## config.mk

```make
export PLATFORM = asap7
export DESIGN_NAME = passcode_controller
export DESIGN_NICKNAME = d
export VERILOG_FILES = /design/src/rtl/passcode_controller_pkg.sv /design/src/rtl/passcode_controller_lockout_timer.sv /design/src/rtl/passcode_controller.sv
export SDC_FILE = /design/constraint.sdc
export NUM_CORES = 1
export LEC_CHECK = 0
export BUFFER_PORTS_ARGS = -buffer_cell BUFx2_ASAP7_75t_R
export CORE_MARGIN = 1
export CORE_UTILIZATION = 35
export CORNER = WC
export DETAILED_ROUTE_END_ITERATION = 8
export HOLD_SLACK_MARGIN = 12.0
export PLACE_DENSITY_LB_ADDON = 0.15
export SLEW_MARGIN = 20
export SYNTH_ARGS = -nofsm -noshare
export SYNTH_HDL_FRONTEND = slang
export SYNTH_SLANG_ARGS = --single-unit
```

## constraint.sdc

```tcl
# times in ps, capacitances in fF
create_clock -name clk -period 1392 [get_ports clk]
set_clock_uncertainty 5 [all_clocks]
set_input_delay 139.2 -clock clk [delete_from_list [all_inputs] [get_ports clk]]
set_output_delay 139.2 -clock clk [all_outputs]
set_load 2 [all_outputs]
```

## src/rtl/passcode_controller_pkg.sv

```systemverilog
// Shared definitions for the passcode controller and the door-lock state manager.
// Holds the 3-bit state-manager encodings, keypad code constants and the digit type.
package passcode_controller_pkg;

    // State manager encodings (shared with the state manager)
    localparam logic [2:0] ST_OFF    = 3'b000;
    localparam logic [2:0] ST_ON     = 3'b001;
    localparam logic [2:0] ST_WRONG1 = 3'b010;
    localparam logic [2:0] ST_WRONG2 = 3'b011;
    localparam logic [2:0] ST_ANSWER = 3'b100;
    localparam logic [2:0] ST_RESET  = 3'b101;
    localparam logic [2:0] ST_LOCK   = 3'b111;

    typedef logic [3:0] digit_t;

    localparam digit_t KEY_MAX_DIGIT = 4'h9;
    localparam digit_t KEY_BKSP      = 4'hA;

    // States in which keypad input is collected
    function automatic logic key_state(input logic [2:0] st);
        return (st == ST_ON) || (st == ST_WRONG1) || (st == ST_WRONG2) || (st == ST_RESET);
    endfunction

endpackage

```

## src/rtl/passcode_controller_lockout_timer.sv

```systemverilog
// Lockout period timer.
// Ports:
//   clk           system clock
//   rst_n         asynchronous active-low reset
//   enable        count while high; low clears the counter
//   expired_pulse one-cycle pulse at the last cycle of each LOCK_CYCLES period
module lockout_timer
#(
    parameter int unsigned LOCK_CYCLES = 50000000
)
(
    input  logic clk,
    input  logic rst_n,
    input  logic enable,
    output logic expired_pulse
);

    localparam int unsigned CNT_W = (LOCK_CYCLES > 1) ? $clog2(LOCK_CYCLES) : 1;
    localparam logic [CNT_W-1:0] CNT_LAST = CNT_W'(LOCK_CYCLES - 1);

    logic [CNT_W-1:0] cnt_q;
    logic [CNT_W-1:0] cnt_d;

    always_comb begin
        cnt_d         = '0;
        expired_pulse = 1'b0;
        if (enable) begin
            if (cnt_q == CNT_LAST) begin
                expired_pulse = 1'b1;
            end else begin
                cnt_d = cnt_q + 1'b1;
            end
        end
    end

    always_ff @(posedge clk or negedge rst_n) begin
        if (!rst_n) begin
            cnt_q <= '0;
        end else begin
            cnt_q <= cnt_d;
        end
    end

endmodule

```

## src/rtl/passcode_controller.sv

```systemverilog
// Digit-entry and passcode-compare controller for the door lock.
// Collects keypad digits, compares them against the stored code, commits a new code
// when leaving the reset state, and times lockout periods.
// Ports:
//   clk          system clock
//   rst_n        asynchronous active-low reset
//   state        state manager state (3 bits)
//   key_valid    single-cycle key strobe
//   key_code     0-9 digit, 4'hA backspace, others ignored
//   correct      code match (on/wrong1/wrong2) or new code long enough (reset)
//   entry_len    number of digits buffered
//   entry_full   buffer holds MAX_DIGITS digits
//   lock_expired one-cycle pulse per completed lockout period
module passcode_controller
    import passcode_controller_pkg::*;
#(
    parameter int unsigned MAX_DIGITS  = 8,
    parameter int unsigned MIN_DIGITS  = 4,
    parameter int unsigned DEFAULT_LEN = 4,
    parameter int unsigned LOCK_CYCLES = 50000000,
    localparam int unsigned LEN_W      = $clog2(MAX_DIGITS + 1)
)
(
    input  logic             clk,
    input  logic             rst_n,
    input  logic [2:0]       state,
    input  logic             key_valid,
    input  logic [3:0]       key_code,
    output logic             correct,
    output logic [LEN_W-1:0] entry_len,
    output logic             entry_full,
    output logic             lock_expired
);

    logic [2:0]                 state_q;
    digit_t [MAX_DIGITS-1:0]    entry_q, entry_d;
    digit_t [MAX_DIGITS-1:0]    code_q, code_d;
    logic [LEN_W-1:0]           len_q, len_d;
    logic [LEN_W-1:0]           code_len_q, code_len_d;
    logic                       code_match;
    logic                       lock_active;

    // Entry buffer and commit. A state change has priority over any key in the same cycle.
    always_comb begin
        entry_d    = entry_q;
        len_d      = len_q;
        code_d     = code_q;
        code_len_d = code_len_q;
        if (state != state_q) begin
            len_d = '0;
            // Leaving reset for on with a long enough entry commits the pre-clear buffer
            if ((state_q == ST_RESET) && (state == ST_ON) &&
                (len_q >= LEN_W'(MIN_DIGITS))) begin
                code_d     = entry_q;
                code_len_d = len_q;
            end
        end else if (key_valid && key_state(state)) begin
            if (key_code <= KEY_MAX_DIGIT) begin
                if (len_q < LEN_W'(MAX_DIGITS)) begin
                    for (int i = 0; i < MAX_DIGITS; i++) begin
                        if (LEN_W'(i) == len_q) begin
                            entry_d[i] = key_code;
                        end
                    end
                    len_d = len_q + 1'b1;
                end
            end else if ((key_code == KEY_BKSP) && (len_q != '0)) begin
                len_d = len_q - 1'b1;
            end
        end
    end

    always_ff @(posedge clk or negedge rst_n) begin
        if (!rst_n) begin
            state_q    <= ST_OFF;
            entry_q    <= '0;
            len_q      <= '0;
            code_q     <= '0;
            code_len_q <= LEN_W'(DEFAULT_LEN);
        end else begin
            state_q    <= state;
            entry_q    <= entry_d;
            len_q      <= len_d;
            code_q     <= code_d;
            code_len_q <= code_len_d;
        end
    end

    // Only the first code_len_q digits take part; slots beyond are stale
    always_comb begin
        code_match = (len_q == code_len_q);
        for (int i = 0; i < MAX_DIGITS; i++) begin
            if ((LEN_W'(i) < code_len_q) && (entry_q[i] != code_q[i])) begin
                code_match = 1'b0;
            end
        end
    end

    always_comb begin
        correct = 1'b0;
        case (state)
            ST_ON, ST_WRONG1, ST_WRONG2: correct = code_match;
            ST_RESET:                    correct = (len_q >= LEN_W'(MIN_DIGITS));
            default:                     correct = 1'b0;
        endcase
    end

    assign entry_len   = len_q;
    assign entry_full  = (len_q == LEN_W'(MAX_DIGITS));
    assign lock_active = (state == ST_LOCK);

    lockout_timer #(
        .LOCK_CYCLES (LOCK_CYCLES)
    ) u_lockout_timer (
        .clk           (clk),
        .rst_n         (rst_n),
        .enable        (lock_active),
        .expired_pulse (lock_expired)
    );

endmodule

```

==> flow_metrics.env, run 1 <==
export IMPL_htree_levels=3
export IMPL_cts_resized=0
export IMPL_p_seq_share_pct=50.9
export IMPL_seq_area_frac_synth_pct=47.8
export IMPL_cts_root_buf="BUFx4"
export IMPL_clkSlewWorstSetupHoldPaths_ps=44
export IMPL_clock_path_buffers=2
export IMPL_drc=0
export IMPL_power_density_nw_per_um2=1100
export IMPL_port_buffer_count=16
export IMPL_setup_tns_ps=0
export IMPL_maxSlewViolCount=0
export IMPL_crit_type="flip-flop to output port"
export IMPL_die_w_um=17.1
export IMPL_cts_buffers=9
export IMPL_core_area_um2=224
export IMPL_startpoint_type="flip-flop"
export IMPL_crit_fanout=28
export IMPL_post_drt_wl_per_cell_um=2.09
export IMPL_slew_headroom_pct=26.0
export IMPL_track_usage_pct=6.44
export IMPL_fin_crit_sh_pct=50.4
export IMPL_worst_hold_slack_ps=32.2
export IMPL_p_leak_nw=946
export IMPL_setup_viol=0
export IMPL_hp_class="primary input to asynchronous set/reset pin"
export IMPL_comb_power_share_pct=13.1
export IMPL_grt_pass1_vias=4754
export IMPL_vdd_drop_max_v=0.000395
export IMPL_drv_cap=0
export IMPL_vias=5161
export IMPL_initialDrtViolationCount=116
export IMPL_critPathCaptureType="output port"
export IMPL_fmax_mhz=1420
export IMPL_ys_top_cells_by_area="DFFASRHQNx1, XNOR2x2, AOI21x1"
export IMPL_outcome="complete, no violations"
export IMPL_rsz0062_at_grt="false"
export IMPL_avgSynthCellArea_um2=0.154
export IMPL_period_needed_ps=702
export IMPL_regToRegSetupSlack_ps=760
export IMPL_synth_distinct_cells=35
export IMPL_overflow=0
export IMPL_totalWireLength_um=1530
export IMPL_ys_seq_elements=101
export IMPL_cts_sinks=101
export IMPL_p_int_mw=0.0657
export IMPL_vias_per_cell=7.05
export IMPL_cts_hold_buffers=0
export IMPL_dieArea_um2=293
export IMPL_worstMarginPinSlew_ps=237
export IMPL_drive_gt1_share_pct=28.1
export IMPL_placed_area_um2=86.2
export IMPL_final_util_pct=39.5
export IMPL_nNetsFinal=628
export IMPL_grt_max_degree=64
export IMPL_rows=55
export IMPL_crit_required_ps=1248
export IMPL_switchingPower_mw=0.0305
export IMPL_finalHoldViolations=0
export IMPL_synth_top_area_cell="DFFASRHQNx1"
export IMPL_fin_area_um2=88.4
export IMPL_dp_slack_ps=768
export IMPL_synthCells=521
export IMPL_power_switching_share_pct=31.4
export IMPL_worst_slack_ps=690
export IMPL_worst_r2r_endpoint="code_q[7]"
export IMPL_cts_tree="built"
export IMPL_p_clk_share_pct=36.0
export IMPL_yosysTopAreaCellShare_pct=47.8
export IMPL_grt_pass1_wl_um=2470
export IMPL_arrival_ps=558
export IMPL_fill_cells=1090
export IMPL_ant_nets=0
export IMPL_reg2reg_depth=7
export IMPL_die_y_um=17.1
export IMPL_post_cts_setup_buffers=0
export IMPL_antenna_cells=0
export IMPL_syn_area_um2=80.1
export IMPL_synth_warning_count=1
export IMPL_timing_rr_start="entry_len[2]"
export IMPL_hpwl_um=1070
export IMPL_start_util_pct=35.8
export IMPL_seq_area_um2=38.3
export IMPL_firstDrtPassIters=4
export IMPL_syn_to_final_growth_pct=10.4
export IMPL_gp_congestion=0.549
export IMPL_clock_latency_ps=97
export IMPL_multi_input_area_um2=36.6
export IMPL_ios=17
==> layer usage <==
layer	part of all wire, %	vias up	global-route usage, %	routed length (µm)
M1	-	1910	-	-
M2	40	3025	14.7	618
M3	52	206	13.6	798
M4	5.9	20	1.61	91
M5	1.6	0	1.42	24
M6	0	0	0	0
M7	0	-	0	0
==> registers in the layout, summed over array words and instances (netlist names) <==
register	flops
code_q	32
u_lockout_timer.cnt_q	26
entry_q	32
code_len_q	4
state_q	3
entry_len	4
==> metrics by stage <==
step,power [mW],std cells
2_1_floorplan,0.0604,621
3_3_place_gp,0.0631,715
3_5_place_dp,0.0631,715
4_1_cts,0.0978,730
5_1_grt,0.101,732
6_report,0.0971,732
==> layout by cell type (no fill, tap or decap), types with 6 or more instances in the layout <==
| master | n |
|---|---|
| AOI21x1 | 37 |
| NAND2x1 | 18 |
| AND3x1 | 25 |
| BUFx4 | 10 |
| TIEHIx1 | 101 |
| XNOR2x2 | 39 |
| BUFx2 | 20 |
| AND4x1 | 23 |
| OAI21x1 | 14 |
| INVx1 | 49 |
| OA21x2 | 29 |
| AND5x1 | 6 |
| OR4x1 | 7 |
| DFFASRHQNx1 | 101 |
| AND2x2 | 43 |
| AO21x1 | 11 |
| OR3x1 | 19 |
| OA211x2 | 8 |
| OR5x1 | 27 |
==> cell families after synthesis <==
logic type	Yosys count	share of synthesized area (%)
buf+inv	86	6.43
other cells	1	0.0546
xor+xnor	43	8.61
flops	101	47.8
simple gates	183	22.1
compound gates	107	15.0
==> how the worst max path moves through the flow <==
stage / from / endpoint / slack [ps] / depth (start not counted)
finish: entry_len[2] / correct / 690 / 5
global route: entry_len[2] / correct / 662 / 5
CTS: entry_len[2] / correct / 690 / 5
detailed placement: state[1] / code_q[5] / 768 / 7
global placement: state[1] / code_q[21] / 769 / 7
floorplan: u_lockout_timer.cnt_q[0] / u_lockout_timer.cnt_q[21] / 875 / 7
==> synth_stat cells (all sizes together) <==
cell type and number:
OR2 8, OR5 28, XOR2 4, OA21 29, XNOR2 39, NOR3 1
OAI21 14, NAND2 18, OR3 19, AO211 1, NOR2 2, AND4 23
DFFASRHQN 101, AND5 6, BUF 36, OA22 1, AOI21 37, TIEHI 1
AND2 43, INV 50, AOI22 1, OA211 8, AND3 26, OR4 9
AOI211 1, AO221 1, AO32 3, AO21 11
==> final cells by class <==
class	instances	area share, %
Clock buffer	12	1.44
Inverter	50	2.49
Clock inverter	3	0.281
Sequential cell	101	43.3
Multi-Input combinational cell	333	41.4
Tie cell	101	5.00
Timing Repair Buffer	22	2.43
Tap cell	110	3.63
==> worst max-delay path, stage by stage, from the launching register on <==
cell	delay, ps
DFFASRHQNx1	88
BUFx2	92
INVx1	108
OA211x2	82
AO32x1	51
BUFx2	37
==> power groups by stage <==
| stage | Sequential, mW | Clock, mW | Combinational (mW) |
|---|---|---|---|
| after floorplan | 0.0506 | 0 | 0.00983 |
| after global placement | 0.0510 | 0 | 0.0121 |
| after detailed placement | 0.0510 | 0 | 0.0121 |
| after CTS | 0.0495 | 0.0362 | 0.0122 |
| after global routing | 0.0495 | 0.0377 | 0.0134 |
| final | 0.0494 | 0.0350 | 0.0127 |
Power figures use the tool's default switching activity.
==> inputs of run 2 (changes only) <==
- clock period: 1392 -> 645 ps (I/O delays scaled with it)
==> flow_metrics.env, run 2 (synthesis gave the netlist of run 1 again) <==
export IMPL_p_leak_nw=965
export IMPL_slew_headroom_pct=24.5
export IMPL_nNetsFinal=642
export IMPL_power_density_nw_per_um2=2430
export IMPL_vdd_drop_max_v=0.00112
export IMPL_overflow=0
export IMPL_vias_per_cell=6.93
export IMPL_syn_to_final_growth_pct=11.9
export IMPL_crit_required_ps=576
export IMPL_track_usage_pct=6.54
export IMPL_drive_gt1_share_pct=29.8
export IMPL_fmax_mhz=1620
export IMPL_ant_nets=0
export IMPL_grt_pass1_vias=4812
export IMPL_firstDrtPassIters=3
export IMPL_dp_cells=720
export IMPL_clock_path_buffers=2
export IMPL_clkSlewWorstSetupHoldPaths_ps=48
export IMPL_die_y_um=17.1
export IMPL_maxSlewViolCount=0
export IMPL_cts_hold_buffers=10
export IMPL_reg2reg_depth=5
export IMPL_cts_tree="built"
export IMPL_power_mw=0.218
export IMPL_startpoint_type="flip-flop"
export IMPL_hpwl_um=1090
export IMPL_vias=5179
export IMPL_die_w_um=17.1
export IMPL_htree_levels=3
export IMPL_post_cts_setup_buffers=0
export IMPL_finalHoldViolations=0
export IMPL_layout_common_cells="DFFASRHQNx1, TIEHIx1, INVx1, AND2x2, XNOR2x2"
export IMPL_outcome="complete, no violations"
export IMPL_core_area_um2=224
export IMPL_dieArea_um2=293
export IMPL_setup_tns_ps=0
export IMPL_worst_hold_slack_ps=22.3
export IMPL_fin_cells=747
export IMPL_port_buffer_count=16
export IMPL_cts_buffers=9
export IMPL_period_needed_ps=616
export IMPL_drc=0
export IMPL_hp_class="primary input to flip-flop"
export IMPL_cts_sinks=101
export IMPL_ios=17
export IMPL_initialDrtViolationCount=114
export IMPL_worstMarginPinSlew_ps=242
export IMPL_grt_pass1_wl_um=2500
export IMPL_clock_latency_ps=99
export IMPL_fill_cells=1097
export IMPL_start_util_pct=35.8
export IMPL_largestRegisters="code_q x32, entry_q x32, u_lockout_timer.cnt_q x26"
export IMPL_critPathCaptureType="output port"
export IMPL_fin_crit_sh_pct=95.5
export IMPL_gp_congestion=0.566
export IMPL_crit_type="flip-flop to output port"
export IMPL_arrival_ps=546
export IMPL_rsz0062_at_grt="false"
export IMPL_crit_fanout=11
export IMPL_cts_root_buf="BUFx4"
export IMPL_post_drt_wl_per_cell_um=2.08
export IMPL_whs_path_depth=3
export IMPL_drv_cap=0
export IMPL_totalWireLength_um=1560
export IMPL_grt_max_degree=41
export IMPL_antenna_cells=0
export IMPL_setup_viol=0
export IMPL_rows=55
==> run 2: changes by cell type in the layout (fill, tap and decap cells not counted) <==
cell          change
BUFx16f           -2
BUFx2            +11
BUFx3             -1
BUFx5             +1
BUFx6f            +3
BUFx8             +1
CKINVDCx6p67      +1
INVx3             +1
INVx4             -2
INVx5             +1
INVx6             +1
==> run 2: routing by layer <==
metal / vias to the layer above / track usage, % / wire length, µm
M6: 0 / 0 / 0
M1: 1939 / - / -
M3: 200 / 13.8 / 812
M5: 0 / 1.56 / 31
M4: 23 / 1.76 / 88
M7: - / 0 / 0
M2: 3017 / 14.7 / 624
==> run 2: layout make-up <==
| class | count | area [µm²] | share of cell area, % |
|---|---|---|---|
| tie | 101 | 4.42 | 4.93 |
| sequential | 101 | 38.3 | 42.7 |
| clock buffer | 11 | 1.30 | 1.45 |
| clock inverter | 5 | 0.714 | 0.797 |
| tap | 110 | 3.21 | 3.58 |
| multi-input combinational | 333 | 36.6 | 40.8 |
| timing repair buffer | 36 | 2.92 | 3.25 |
| inverter | 50 | 2.20 | 2.46 |
==> run 2: worst paths after layout <==
path | start | end | slack (ps)
max in group asynchronous | rst_n | code_q[20] | 474
worst max-delay path | entry_len[0] | correct | 29
min in group asynchronous | rst_n | code_len_q[2] | 40
worst min register to register | code_q[6] | code_q[6] | 80
worst min-delay path | state[2] | state_q[2] | 22
worst max register to register | u_lockout_timer.cnt_q[0] | u_lockout_timer.cnt_q[24] | 94
==> run 2: critical path, cell delays in order (launching register included) <==
cell and delay [ps]:
DFFASRHQNx1 142, INVx1 98, AOI22x1 35, AND4x1 34, OA211x2 54, AO32x1 45
BUFx2 37
==> run 2: power by group <==
| part | switching, mW | internal, mW | total (mW) |
|---|---|---|---|
| Combinational | 0.0157 | 0.0104 | 0.0267 |
| Sequential | 0.00372 | 0.102 | 0.106 |
| Clock | 0.0520 | 0.0330 | 0.0851 |
==> run 2: stage by stage <==
stage               utilization, %  setup WS, ps  area [µm²]
floorplan                        -           128        84.4
global placement              38.8           104        86.7
detailed placement            38.8          98.1        86.7
CTS                           40.0          25.8        89.6
global route                  40.1          5.42        89.6
finish                        40.1          29.3        89.6
==> inputs of run 3 (changes only) <==
- PLACE_DENSITY: unset -> 0.61
- PLACE_DENSITY_LB_ADDON: 0.15 -> unset
- SKIP_CTS_REPAIR_TIMING: unset -> 1
==> flow_metrics.env, run 3 (synthesis gave the netlist of run 1 again) <==
export IMPL_crit_type="flip-flop to output port"
export IMPL_critPathCaptureType="output port"
export IMPL_overflow=0
export IMPL_nNetsFinal=641
export IMPL_slew_headroom_pct=26.2
export IMPL_power_mw=0.207
export IMPL_p_seq_share_pct=51.3
export IMPL_regToRegSetupSlack_ps=88
export IMPL_vdd_drop_max_v=0.000830
export IMPL_clkSlewWorstSetupHoldPaths_ps=44
export IMPL_comb_power_share_pct=13.2
export IMPL_p_leak_nw=959
export IMPL_arrival_ps=542
export IMPL_p_int_mw=0.138
export IMPL_fmax_mhz=1640
export IMPL_switchingPower_mw=0.0686
export IMPL_period_needed_ps=611
export IMPL_totalWireLength_um=1500
export IMPL_antenna_cells=0
export IMPL_multi_input_area_um2=36.6
export IMPL_use_m2_pct=14.8
export IMPL_die_w_um=17.1
export IMPL_grt_pass1_vias=4862
export IMPL_syn_to_final_growth_pct=11.4
export IMPL_clock_latency_ps=99
export IMPL_htree_levels=3
export IMPL_dp_slack_ps=94.1
export IMPL_die_y_um=17.1
export IMPL_track_usage_pct=6.27
export IMPL_fill_cells=1058
export IMPL_setup_tns_ps=0
export IMPL_seq_area_um2=38.3
export IMPL_power_density_nw_per_um2=2320
export IMPL_grt_use_m4_pct=1.64
export IMPL_drive_gt1_share_pct=29.6
export IMPL_outcome="complete, no violations"
export IMPL_initialDrtViolationCount=140
export IMPL_drv_cap=0
export IMPL_vias=5240
export IMPL_reg2reg_depth=5
export IMPL_top_usage_layer="M2"
export IMPL_core_area_um2=224
export IMPL_hpwl_um=1050
export IMPL_p_clk_share_pct=35.5
export IMPL_finalHoldViolations=0
export IMPL_startpoint_type="flip-flop"
export IMPL_largestRegisters="code_q x32, entry_q x32, u_lockout_timer.cnt_q x26"
export IMPL_maxSlewViolCount=0
export IMPL_cts_buffers=9
export IMPL_worst_r2r_endpoint="u_lockout_timer.cnt_q[24]"
export IMPL_rsz0062_at_grt="false"
export IMPL_layout_common_cells="DFFASRHQNx1, TIEHIx1, INVx1, AND2x2, XNOR2x2"
export IMPL_start_util_pct=35.8
export IMPL_cts_sinks=101
export IMPL_grtUsagem3_pct=12.6
export IMPL_fin_crit_sh_pct=94.8
export IMPL_post_drt_wl_per_cell_um=2.01
export IMPL_crit_fanout=11
export IMPL_firstDrtPassIters=4
export IMPL_cts_root_buf="BUFx4"
export IMPL_grt_pass1_wl_um=2420
export IMPL_worstMarginPinSlew_ps=236
export IMPL_power_switching_share_pct=33.1
export IMPL_timing_rr_start="u_lockout_timer.cnt_q[0]"
export IMPL_placed_area_um2=86.5
export IMPL_vias_per_cell=7.03
export IMPL_final_util_pct=39.9
export IMPL_grt_max_degree=59
export IMPL_ant_nets=0
export IMPL_rows=55
export IMPL_cts_tree="built"
export IMPL_crit_required_ps=576
export IMPL_drc=0
export IMPL_hp_class="primary input to asynchronous set/reset pin"
export IMPL_setup_viol=0
export IMPL_gp_congestion=0.527
export IMPL_ios=17
export IMPL_dieArea_um2=293
export IMPL_clock_path_buffers=2
export IMPL_fin_area_um2=89.2
export IMPL_worst_slack_ps=33.5
export IMPL_port_buffer_count=16
==> run 3: worst max path at each step <==
stage | from | to | slack (ps) | cells past startpoint
3_3_place_gp | u_lockout_timer.cnt_q[0] | u_lockout_timer.cnt_q[24] | 105 | 5
4_1_cts | entry_len[0] | correct | 34 | 6
5_1_grt | entry_len[0] | correct | 12 | 6
2_1_floorplan | u_lockout_timer.cnt_q[0] | u_lockout_timer.cnt_q[21] | 128 | 7
6_report | entry_len[0] | correct | 34 | 6
3_5_place_dp | u_lockout_timer.cnt_q[0] | u_lockout_timer.cnt_q[24] | 94 | 5
==> run 3: cell type report <==
class | instances | area share [%]
Clock buffer | 10 | 1.11
Sequential cell | 101 | 42.9
Clock inverter | 5 | 0.507
Multi-Input combinational cell | 333 | 41.0
Timing Repair Buffer | 35 | 3.45
Inverter | 50 | 2.47
Tap cell | 110 | 3.60
Tie cell | 101 | 4.95
==> run 3: layer usage <==
layer,wire (µm),vias to the layer above
M1,-,1936
M7,0,-
M4,103,29
M3,762,237
M6,0,0
M2,603,3038
M5,27,0
==> run 3: metrics by stage <==
| step | hold slack, ps | cells |
|---|---|---|
| after floorplan | 16.7 | 621 |
| after global placement | 78.1 | 719 |
| after detailed placement | 77.8 | 719 |
| after CTS | -37.3 | 734 |
| after global routing | 15.7 | 745 |
| final | 23.2 | 745 |
==> run 3: power groups by stage <==
stage | combinational [mW] | sequential, mW | clock (mW)
3_5_place_dp | 0.0254 | 0.110 | 0
6_report | 0.0274 | 0.106 | 0.0735
2_1_floorplan | 0.0204 | 0.109 | 0
4_1_cts | 0.0255 | 0.106 | 0.0746
5_1_grt | 0.0291 | 0.107 | 0.0793
3_3_place_gp | 0.0252 | 0.110 | 0
==> run 3: critical path, stage by stage (launching register included) <==
cell and delay [ps]:
DFFASRHQNx1 142, INVx1 97, AOI22x1 34, AND4x1 34
OA211x2 54, AO32x1 44, BUFx2 37
